This run uses the IHP SG13G2 PDK with a modified .lib file. The gates' delay, capacitance and power values were changed, so the results differ from those of the original IHP SG13G2. The other PDK files (.lef, .gds, wire RC) are unchanged.

==> config.mk <==
export PLATFORM = ihp-sg13g2
export DESIGN_NAME = id_ex_pipe_reg
export DESIGN_NICKNAME = d
export VERILOG_FILES = /design/src/rtl/id_ex_pipe_reg.sv
export SDC_FILE = /design/constraint.sdc
export NUM_CORES = 1
export LEC_CHECK = 0
export ABC_CLOCK_PERIOD_IN_PS = 1180
export BUFFER_PORTS_ARGS = -buffer_cell sg13g2_buf_2
export CORE_UTILIZATION = 49
export CTS_CLUSTER_SIZE = 4
export DETAILED_ROUTE_END_ITERATION = 7
export GPL_TIMING_DRIVEN = 0
export LIB_FILES = /design/modified/sg13g2_stdcell_typ_1p20V_25C.lib
export PLACE_DENSITY = 0.82
export SYNTH_ARGS = -nofsm -noshare
export SYNTH_HDL_FRONTEND = slang
export SYNTH_SLANG_ARGS = --single-unit
==> constraint.sdc <==
create_clock -name clk -period 1.18 [get_ports clk]
set_clock_uncertainty 0.2 [all_clocks]
set_input_delay 0.118 -clock clk [delete_from_list [all_inputs] [get_ports clk]]
set_output_delay 0.118 -clock clk [all_outputs]
set_load 0.05 [all_outputs]
==> src/rtl/id_ex_pipe_reg.sv <==
// Decode->Execute pipeline register: captures the D-stage control word and
// operands and presents them to EX one cycle later.
// Ports: clk, rst_n (async active-low), StallE/FlushE from the hazard unit,
// <name>D inputs from decode, <name>E registered copies, ValidE, IllegalE.
module id_ex_pipe_reg #(
    parameter int XLEN = 32,
    parameter int REGW = 5
) (
    input  logic            clk,
    input  logic            rst_n,
    input  logic            StallE,
    input  logic            FlushE,
    input  logic            ValidD,
    input  logic            RegWriteD,
    input  logic [1:0]      ResultSrcD,
    input  logic            MemWriteD,
    input  logic            JumpD,
    input  logic            BranchD,
    input  logic [3:0]      ALUControlD,
    input  logic [1:0]      ALUSrcD,
    input  logic [2:0]      funct3D,
    input  logic [XLEN-1:0] RD1D,
    input  logic [XLEN-1:0] RD2D,
    input  logic [XLEN-1:0] PCD,
    input  logic [XLEN-1:0] PCPlus4D,
    input  logic [XLEN-1:0] ImmExtD,
    input  logic [REGW-1:0] Rs1D,
    input  logic [REGW-1:0] Rs2D,
    input  logic [REGW-1:0] RdD,
    output logic            ValidE,
    output logic            IllegalE,
    output logic            RegWriteE,
    output logic [1:0]      ResultSrcE,
    output logic            MemWriteE,
    output logic            JumpE,
    output logic            BranchE,
    output logic [3:0]      ALUControlE,
    output logic [1:0]      ALUSrcE,
    output logic [2:0]      funct3E,
    output logic [XLEN-1:0] RD1E,
    output logic [XLEN-1:0] RD2E,
    output logic [XLEN-1:0] PCE,
    output logic [XLEN-1:0] PCPlus4E,
    output logic [XLEN-1:0] ImmExtE,
    output logic [REGW-1:0] Rs1E,
    output logic [REGW-1:0] Rs2E,
    output logic [REGW-1:0] RdE
);

    typedef struct packed {
        logic            valid;
        logic            illegal;
        logic            reg_write;
        logic [1:0]      result_src;
        logic            mem_write;
        logic            jump;
        logic            branch;
        logic [3:0]      alu_ctrl;
        logic [1:0]      alu_src;
        logic [2:0]      funct3;
        logic [XLEN-1:0] rd1;
        logic [XLEN-1:0] rd2;
        logic [XLEN-1:0] pc;
        logic [XLEN-1:0] pc_plus4;
        logic [XLEN-1:0] imm_ext;
        logic [REGW-1:0] rs1;
        logic [REGW-1:0] rs2;
        logic [REGW-1:0] rd;
    } ex_t;

    ex_t  ex_q;
    ex_t  ex_d;
    logic alu_legal;

    // X/Z bits match no item and fall into the default, so they are
    // treated as illegal in simulation as well.
    always_comb begin
        alu_legal = 1'b0;
        case (ALUControlD)
            4'b0000, 4'b0001, 4'b0010, 4'b0011,
            4'b0100, 4'b0101, 4'b0110, 4'b0111,
            4'b1000, 4'b1001, 4'b1011, 4'b1100: alu_legal = 1'b1;
            default:                            alu_legal = 1'b0;
        endcase
    end

    // Flush beats stall so a hazard-unit bubble is never lost.
    always_comb begin
        ex_d = ex_q;
        if (FlushE) begin
            ex_d = '0;
        end else if (StallE) begin
            ex_d = ex_q;
        end else if (!ValidD) begin
            ex_d = '0;
        end else if (!alu_legal) begin
            // Flagged bubble keeps only the PC so a trap can report it.
            ex_d         = '0;
            ex_d.illegal = 1'b1;
            ex_d.pc      = PCD;
        end else begin
            ex_d.valid      = 1'b1;
            ex_d.illegal    = 1'b0;
            ex_d.reg_write  = RegWriteD;
            ex_d.result_src = ResultSrcD;
            ex_d.mem_write  = MemWriteD;
            ex_d.jump       = JumpD;
            ex_d.branch     = BranchD;
            ex_d.alu_ctrl   = ALUControlD;
            ex_d.alu_src    = ALUSrcD;
            ex_d.funct3     = funct3D;
            ex_d.rd1        = RD1D;
            ex_d.rd2        = RD2D;
            ex_d.pc         = PCD;
            ex_d.pc_plus4   = PCPlus4D;
            ex_d.imm_ext    = ImmExtD;
            ex_d.rs1        = Rs1D;
            ex_d.rs2        = Rs2D;
            ex_d.rd         = RdD;
        end
    end

    always_ff @(posedge clk or negedge rst_n) begin
        if (!rst_n) begin
            ex_q <= '0;
        end else begin
            ex_q <= ex_d;
        end
    end

    assign ValidE      = ex_q.valid;
    assign IllegalE    = ex_q.illegal;
    assign RegWriteE   = ex_q.reg_write;
    assign ResultSrcE  = ex_q.result_src;
    assign MemWriteE   = ex_q.mem_write;
    assign JumpE       = ex_q.jump;
    assign BranchE     = ex_q.branch;
    assign ALUControlE = ex_q.alu_ctrl;
    assign ALUSrcE     = ex_q.alu_src;
    assign funct3E     = ex_q.funct3;
    assign RD1E        = ex_q.rd1;
    assign RD2E        = ex_q.rd2;
    assign PCE         = ex_q.pc;
    assign PCPlus4E    = ex_q.pc_plus4;
    assign ImmExtE     = ex_q.imm_ext;
    assign Rs1E        = ex_q.rs1;
    assign Rs2E        = ex_q.rs2;
    assign RdE         = ex_q.rd;

endmodule
==> ihp-sg13g2_excerpts/config.mk <==
# From ihp-sg13g2/config.mk (excerpt)
# A value set with ?= is a default, which the design's own settings replace.
export DONT_USE_CELLS += \
sg13g2_lgcp_1 \
sg13g2_sighold \
sg13g2_slgcp_1 \
sg13g2_dfrbp_2
export MIN_ROUTING_LAYER    ?= Metal2
export MAX_ROUTING_LAYER    ?= Metal5
==> ihp-sg13g2_excerpts/tech.lef <==
# From ihp-sg13g2/lef/sg13g2_tech.lef (excerpt)
LAYER Metal2
  TYPE ROUTING ;
  DIRECTION VERTICAL ;
  PITCH 0.48 ;
  WIDTH 0.20 ;
END Metal2
LAYER Metal3
  TYPE ROUTING ;
  DIRECTION HORIZONTAL ;
  PITCH 0.42 ;
  WIDTH 0.20 ;
END Metal3
LAYER Metal4
  TYPE ROUTING ;
  DIRECTION VERTICAL ;
  PITCH 0.48 ;
  WIDTH 0.20 ;
END Metal4
LAYER Metal5
  TYPE ROUTING ;
  DIRECTION HORIZONTAL ;
  PITCH 0.42 ;
  WIDTH 0.20 ;
END Metal5
# From ihp-sg13g2/lef/sg13g2_stdcell.lef (excerpt)
SITE CoreSite
  CLASS CORE ;
  SIZE 0.48 BY 3.78 ;
END CoreSite
==> ihp-sg13g2_excerpts/setRC.tcl <==
# From ihp-sg13g2/setRC.tcl (excerpt)
# Resistance in kohm and capacitance in pF, per um of wire. Final timing uses extracted values instead.
set_layer_rc -layer Metal2 -resistance 2.53519E-03 -capacitance 1.69121E-04
set_layer_rc -layer Metal3 -resistance 1.54329E-03 -capacitance 1.82832E-04
set_layer_rc -layer Metal4 -resistance 6.31424E-04 -capacitance 1.66454E-04
set_layer_rc -layer Metal5 -resistance 6.84051E-04 -capacitance 8.57431E-05
set_wire_rc -signal -resistance 2.07259E-03 -capacitance 1.73072E-04
set_wire_rc -clock -resistance 2.48603E-03 -capacitance 1.44812E-04
==> ihp-sg13g2_excerpts/modified/cells.lib <==
/* modified .lib: these are not the original PDK's values */
/* An excerpt, not the whole library; the values are the modified ones that the flow read. Cells:
   for some kinds of gate, the type with the most total area after synthesis. Some cells of the
   worst setup path after synthesis are included. Delay tables are given for some arcs of that path,
   cut to the rows and columns near its slews and loads. Of an arc's conditions, only those that set
   its delay on the path are kept. The other tables are samples, cut to their first index points.
   Everything else is left out. */
/* /design/modified/sg13g2_stdcell_typ_1p20V_25C.lib (modified) */
library (sg13g2_stdcell_typ_1p20V_25C) {
  delay_model : table_lookup;
  capacitive_load_unit (1,pf);
  leakage_power_unit : "1pW";
  time_unit : "1ns";
  voltage_unit : "1V";
  input_threshold_pct_fall : 50;
  input_threshold_pct_rise : 50;
  nom_voltage : 1.2;
  output_threshold_pct_fall : 50;
  output_threshold_pct_rise : 50;
  slew_lower_threshold_pct_fall : 20;
  slew_lower_threshold_pct_rise : 20;
  slew_upper_threshold_pct_fall : 80;
  slew_upper_threshold_pct_rise : 80;
  power_lut_template (POWER_7x7ds1) {
    variable_1 : input_transition_time;
    variable_2 : total_output_net_capacitance;
  }
  lu_table_template (TIMING_DELAY_7x7ds1) {
    variable_1 : input_net_transition;
    variable_2 : total_output_net_capacitance;
  }
  power_lut_template (passive_POWER_7x1ds1) {
    variable_1 : input_transition_time;
  }
  cell (sg13g2_a21o_1) {
    area : 12.7008;
    cell_leakage_power : 305.511;
    pin (X) {
      direction : "output";
      function : "((A1*A2)+B1)";
      timing () {
        related_pin : "A1";
        timing_sense : positive_unate;
        timing_type : combinational;
        cell_rise (TIMING_DELAY_7x7ds1) {
          index_1 ("0.0186, 0.0966");
          index_2 ("0.001, 0.0234, 0.039");
          values ( \
            "0.0743072, 0.139343, 0.179835", \
            "0.107312, 0.172462, 0.212935" \
          );
        }
      }
    }
    pin (A1) {
      direction : "input";
      capacitance : 0.00244582;
    }
    pin (A2) {
      direction : "input";
      capacitance : 0.00252661;
    }
    pin (B1) {
      direction : "input";
      capacitance : 0.00236847;
    }
  }
  cell (sg13g2_and2_1) {
    area : 9.072;
    cell_leakage_power : 172.013;
    pin (X) {
      direction : "output";
      function : "(A*B)";
      timing () {
        related_pin : "B";
        timing_sense : positive_unate;
        timing_type : combinational;
        cell_fall (TIMING_DELAY_7x7ds1) {
          index_1 ("0.0186, 0.0966");
          index_2 ("0.001, 0.0234");
          values ( \
            "0.0497703, 0.0955517", \
            "0.0788664, 0.125564" \
          );
        }
      }
    }
    pin (A) {
      direction : "input";
      capacitance : 0.00200862;
    }
    pin (B) {
      direction : "input";
      capacitance : 0.00200353;
    }
  }
  cell (sg13g2_buf_16) {
    area : 45.36;
    cell_leakage_power : 2008.82;
    pin (X) {
      direction : "output";
      function : "A";
      timing () {
        related_pin : "A";
        timing_sense : positive_unate;
        timing_type : combinational;
        cell_fall (TIMING_DELAY_7x7ds1) {
          index_1 ("0.0186, 0.0966");
          index_2 ("0.001, 0.3744");
          values ( \
            "0.0555482, 0.114013", \
            "0.0881382, 0.147741" \
          );
        }
      }
    }
    pin (A) {
      direction : "input";
      capacitance : 0.0160269;
    }
  }
  cell (sg13g2_dfrbpq_1) {
    area : 48.9888;
    cell_leakage_power : 949.56;
    pin (Q) {
      direction : "output";
      function : "IQ";
      timing () {
        related_pin : "CLK";
        timing_sense : non_unate;
        timing_type : rising_edge;
        cell_rise (TIMING_DELAY_7x7ds1) {
          index_1 ("0.0186, 0.0966, 0.174");
          index_2 ("0.001, 0.0234");
          values ( \
            "0.214147, 0.303532", \
            "0.26562, 0.355792", \
            "0.300786, 0.390793" \
          );
        }
      }
    }
    pin (CLK) {
      direction : "input";
      capacitance : 0.00227114;
      internal_power () {
        rise_power (passive_POWER_7x1ds1) {
          index_1 ("0.0186, 0.0966");
          values ( \
            "0.0112677, 0.0108737" \
          );
        }
      }
    }
    pin (D) {
      direction : "input";
      capacitance : 0.00116409;
    }
    pin (RESET_B) {
      direction : "input";
      capacitance : 0.00417106;
    }
    ff (IQ,IQN) {
      clear : "RESET_B'";
      clocked_on : "CLK";
      next_state : "D";
    }
  }
  cell (sg13g2_inv_1) {
    area : 5.4432;
    cell_leakage_power : 112.776;
    pin (Y) {
      direction : "output";
      function : "!(A)";
      timing () {
        related_pin : "A";
        timing_sense : negative_unate;
        timing_type : combinational;
        cell_rise (TIMING_DELAY_7x7ds1) {
          index_1 ("0.0186, 0.0966, 0.174");
          index_2 ("0.001, 0.0234");
          values ( \
            "0.0265285, 0.109517", \
            "0.0513851, 0.164319", \
            "0.0638025, 0.207729" \
          );
        }
      }
    }
    pin (A) {
      direction : "input";
      capacitance : 0.0031542;
    }
  }
  cell (sg13g2_mux2_1) {
    area : 18.144;
    cell_leakage_power : 440.947;
    pin (X) {
      direction : "output";
      function : "(!S*A0)+(S*A1)";
      timing () {
        related_pin : "S";
        timing_sense : negative_unate;
        timing_type : combinational;
        when : "(A0 * !A1)";
        cell_fall (TIMING_DELAY_7x7ds1) {
          index_1 ("0.0186, 0.0966");
          index_2 ("0.001, 0.0234");
          values ( \
            "0.181575, 0.268136", \
            "0.22531, 0.311776" \
          );
        }
      }
    }
    pin (A0) {
      direction : "input";
      capacitance : 0.00255811;
    }
    pin (A1) {
      direction : "input";
      capacitance : 0.00265384;
    }
    pin (S) {
      direction : "input";
      capacitance : 0.00464629;
    }
  }
  cell (sg13g2_nand3_1) {
    area : 9.072;
    cell_leakage_power : 111.597;
    pin (Y) {
      direction : "output";
      function : "!(A*B*C)";
      timing () {
        related_pin : "A";
        timing_sense : negative_unate;
        timing_type : combinational;
        cell_rise (TIMING_DELAY_7x7ds1) {
          index_1 ("0.0186, 0.0966, 0.174");
          index_2 ("0.001, 0.0234, 0.039");
          values ( \
            "0.0379155, 0.132293, 0.196286", \
            "0.0729554, 0.195905, 0.261956", \
            "0.0903429, 0.246454, 0.320117" \
          );
        }
      }
      internal_power () {
        related_pin : "C";
        rise_power (POWER_7x7ds1) {
          index_1 ("0.0186, 0.0966, 0.174");
          index_2 ("0.001, 0.0234");
          values ( \
            "0.00230509, 0.00231677", \
            "0.002097, 0.00221219", \
            "0.0021557, 0.00215691" \
          );
        }
      }
    }
    pin (A) {
      direction : "input";
      capacitance : 0.00241901;
    }
    pin (B) {
      direction : "input";
      capacitance : 0.00252797;
    }
    pin (C) {
      direction : "input";
      capacitance : 0.0025025;
    }
  }
  cell (sg13g2_nor2_2) {
    area : 10.8864;
    cell_leakage_power : 217.278;
    pin (Y) {
      direction : "output";
      function : "!(A+B)";
      timing () {
        related_pin : "A";
        timing_sense : negative_unate;
        timing_type : combinational;
        cell_rise (TIMING_DELAY_7x7ds1) {
          index_1 ("0.0186, 0.0966");
          index_2 ("0.001, 0.0234");
          values ( \
            "0.0484554, 0.13063", \
            "0.0771556, 0.168385" \
          );
        }
      }
    }
    pin (A) {
      direction : "input";
      capacitance : 0.00481676;
    }
    pin (B) {
      direction : "input";
      capacitance : 0.00465159;
    }
  }
  cell (sg13g2_o21ai_1) {
    area : 9.072;
    cell_leakage_power : 205.157;
    pin (Y) {
      direction : "output";
      function : "!((A1+A2)*B1)";
      timing () {
        related_pin : "A1";
        timing_sense : negative_unate;
        timing_type : combinational;
        cell_rise (TIMING_DELAY_7x7ds1) {
          index_1 ("0.0186, 0.0966, 0.174");
          index_2 ("0.001, 0.0234, 0.039");
          values ( \
            "0.0574837, 0.192319, 0.284646", \
            "0.0819995, 0.220188, 0.312758", \
            "0.0979402, 0.244038, 0.336947" \
          );
        }
      }
      internal_power () {
        related_pin : "B1";
        rise_power (POWER_7x7ds1) {
          index_1 ("0.0186, 0.0966, 0.174");
          index_2 ("0.001, 0.0234, 0.039");
          values ( \
            "0.00203685, 0.00265452, 0.00264535", \
            "0.00185239, 0.00237064, 0.00241751", \
            "0.00203072, 0.00219666, 0.00236066" \
          );
        }
      }
    }
    pin (A1) {
      direction : "input";
      capacitance : 0.00256238;
    }
    pin (A2) {
      direction : "input";
      capacitance : 0.00253886;
    }
    pin (B1) {
      direction : "input";
      capacitance : 0.00243932;
    }
  }
}
(results with the modified .lib)
---- The excerpt's cells in the synthesized netlist ----
instances and area
  cell type                     count  total area (um2)
  dfrbpq_1                      192    9405.8
  o21ai_1                       191    1732.8
  nand3_1                       158    1433.4
  buf_16                        12     544.3
  inv_1                         32     174.2
  and2_1                        3      27.2
  mux2_1                        1      18.1
  a21o_1                        1      12.7
  nor2_2                        1      10.9
  types not in the excerpt (6)  261    2122.8
  total                         852    15482.3

---- Cell delays on the worst setup path before layout ----
OpenSTA, ideal clock, no wires.
start of the path
  kind .................................... input to register
  arrival at the input port ............... 0.1180 ns
arcs
  cell type  pins     edge in and out  slew at the input (ns)  output load (pF)  arc delay (ns)
  mux2_1     S to X   rise to fall     0.0000                  0.0044            0.1845
  and2_1     B to X   fall to fall     0.0509                  0.0079            0.0761
  buf_8      A to X   fall to fall     0.0292                  0.0334            0.0700
  buf_16     A to X   fall to fall     0.0249                  0.1576            0.0828
  buf_16     A to X   fall to fall     0.0397                  0.0249            0.0682
  o21ai_1    A1 to Y  fall to rise     0.0188                  0.0012            0.0585
at the end point
  arrival ................................. 0.6580 ns
  data required time ...................... 0.8078 ns
  setup slack ............................. 0.1498 ns

(results with the modified .lib)
==> flow_metrics.tcl <==
set metrics [dict create \
    vias 10400 \
    dp.cells 1342 \
    critPathCaptureType "flop" \
    grt_pass1_vias 10100 \
    worst_pin_slew_ps 213 \
    status "finished, violations left" \
    die_h_um 213 \
    dieArea_mm2 0.0453 \
    syn_area_per_cell_um2 18.2 \
    dp_hpwl_um 35300 \
    diodes 0 \
    crit_path_frequent_cell "dlygate4sd3_1" \
    min_from "ValidD" \
    final_nets 1800 \
    syn_inst 852 \
    cp_max_fo 1 \
    syn_area_mm2 0.0155 \
    layout_min_cycle_time_ps 1180 \
    ys_seq_area_share_pct 60.8 \
    clock_path_buffers 3 \
    crit_arrival_ps 1100 \
    fin_crit_sh_pct 99.6 \
    synth_warnings 1 \
    drtPass1Iterations 5 \
    crit_path_max_incr_delay_ps 370 \
    critPathLaunchType "input port" \
    fin_hold_ws_ps -45.3 \
    power.static_leakage_nw 1010 \
    tap_cells 0 \
    violations "hold timing, fanout limit" \
    floorplan.initialDensity_pct 50.3 \
    routed_wl_um 59200 \
    drc 0 \
    antenna_found_initial 0 \
    regToRegStartpoint "funct3E[0]" \
    area_delta_synth_final_pct 60.6 \
    peakVddDrop_v 0.0149 \
    max_freq_ghz 0.851 \
    required_ps 1100 \
    num_rows 46 \
    pre_cts_slack_ps -692 \
    clock_latency_ps 310 \
    ys_ff_latch 192 \
    synth_nets 1047 \
    hp-class "input port to flop" \
    worstRegToRegCells 3 \
    netlist.area_leader.share_pct 60.8 \
    die_w_um 213 \
    htree_levels 5 \
    grt.overflow.total 0 \
    place_congestion 0.605 \
    critPathSlowestCell "dlygate4sd3_1" \
    grt_max_degree 17 \
    viasPerCell 6.48 \
    yosysTopAreaCell "dfrbpq_1" \
    coreArea_mm2 0.0308 \
    grt_pass1_wl_um 81400 \
    wl_metal2_um 29700 \
    cts_made_buffers 49 \
    hold_viol 1 \
    clk_pin_slew_ps 30 \
    power.density_mw_per_mm2 756 \
    cts_root_buf "buf_8" \
    fin_cells 1603 \
    slew_headroom_pct 91.5 \
    drive_gt1_share_pct 34.0 \
    clock_sinks 192 \
    port_buffers 385 \
    yosysUniqueCellTypes 15 \
    maxSlewViolCount 0 \
    path_cells "dlygate4sd3_1 -> buf_2 -> nand3_1 -> dlygate4sd3_1 -> o21ai_1" \
    drv_fanout 1 \
    design.portCount 387 \
    tritoncts "done" \
    critPathLaunch "ImmExtD[17]" \
    drtIter0Drc 1173 \
    fin_ws_ps 4.84 \
    maxCapViolations 0 \
    netlist_top_cells_area "dfrbpq_1 61%, o21ai_1 11%, nand3_1 9.3%, nand2_1 9.0%, buf_16 3.5%" \
    metal3_length_um 23400 \
    setup_violations 0 \
    critPathKind "input port to flop" \
    wl_metal4_um 6040 \
    track_usage_pct 16.1 \
    hold_depth 4 \
    drt.antenna.violating_nets 0 \
    wl_per_cell_um 36.9 \
]
## cell families after synthesis
group | synth area share, %
AO/OA/AOI/OAI | 11.3
buffers and inverters | 9.29
flip-flops | 60.8
multiplexers | 0.117
AND/OR/NAND/NOR | 18.6
## Yosys cell counts
library cell / n
a21o_1: 1
and2_1: 3
buf_1: 16
buf_16: 12
buf_2: 41
buf_4: 3
buf_8: 8
dfrbpq_1: 192
inv_1: 32
mux2_1: 1
nand2_1: 192
nand3_1: 158
nor2_2: 1
nor2b_1: 1
o21ai_1: 191
## placed cells by master, fill, tap and decap left out
cell and count:
a21o_1 1, and2_1 3, buf_1 89, buf_16 28, buf_2 451, buf_4 10
buf_8 44, dfrbpq_1 192, dlygate4sd2_1 1, dlygate4sd3_1 208, inv_1 32, mux2_1 1
nand2_1 182, nand2_2 10, nand3_1 158, nor2_2 1, nor2b_2 1, o21ai_1 191
## routing by layer
metal / share of wire, % / GRT usage (%) / up-vias
Metal1: - / - / 4536
Metal2: 50 / 41.8 / 5026
Metal3: 40 / 22.5 / 817
Metal4: 10 / 2.33 / 6
Metal5: 0.052 / 0 / -
## state kept, by name, summed over array words and instances (netlist names)
signal / count
ResultSrcE: 2
ALUSrcE: 2
PCPlus4E: 32
MemWriteE: 1
JumpE: 1
ALUControlE: 4
BranchE: 1
ValidE: 1
Rs2E: 5
RD2E: 32
IllegalE: 1
Rs1E: 5
ImmExtE: 32
funct3E: 3
PCE: 32
RD1E: 32
RdE: 5
RegWriteE: 1
## stage by stage
stage          area (um^2)  TNS (ps)  power, mW  util (%)
2_1_floorplan        15500         0       10.2         -
3_3_place_gp         19000   -253710       10.9      61.6
3_5_place_dp         19700    -66880       11.0      64.1
4_1_cts              24700         0       18.5      80.2
5_1_grt              24900     -33.2       19.1      80.7
6_report             24900         0       18.8      80.7
## area by class of cell
class / instances / area [um^2]
plain buffers: 80 / 1290
clock buffers: 49 / 1500
fillers: 1029 / 5940
inverters: 32 / 174
multi-input cells: 548 / 4680
flip-flops and latches: 192 / 9410
repair buffers: 702 / 7800
## power breakdown
group | switching, mW | internal [mW]
clock network | 1.94 | 5.18
logic | 1.08 | 1.22
registers | 0.0866 | 9.28
## what timing repair did
action                                 in CTS  in global routing
hold buffers                              211                  1
resized for setup                           7                 51
setup buffers                               0                  1
endpoints found under the hold margin     191                  1
setup endpoints to repair                  82                103
pin swaps                                   2                 14
## path summary, 6_finish.rpt
path	endpoint	slack, ps
max reg2reg	funct3E[0]	100
min in group asynchronous	RD1E[9]	130
max in group asynchronous	PCE[15]	130
min reg2reg	RD1E[11]	160
min	ResultSrcE[0]	-50
max	ImmExtE[17]	5
## critical path: cells and delay by family
kind                   cells  cell delay [ps]
AND/OR/NAND/NOR            1              120
buffers and inverters      3              760
AO/OA/AOI/OAI              1              100
No activity file was read; power rests on OpenSTA's default activity.
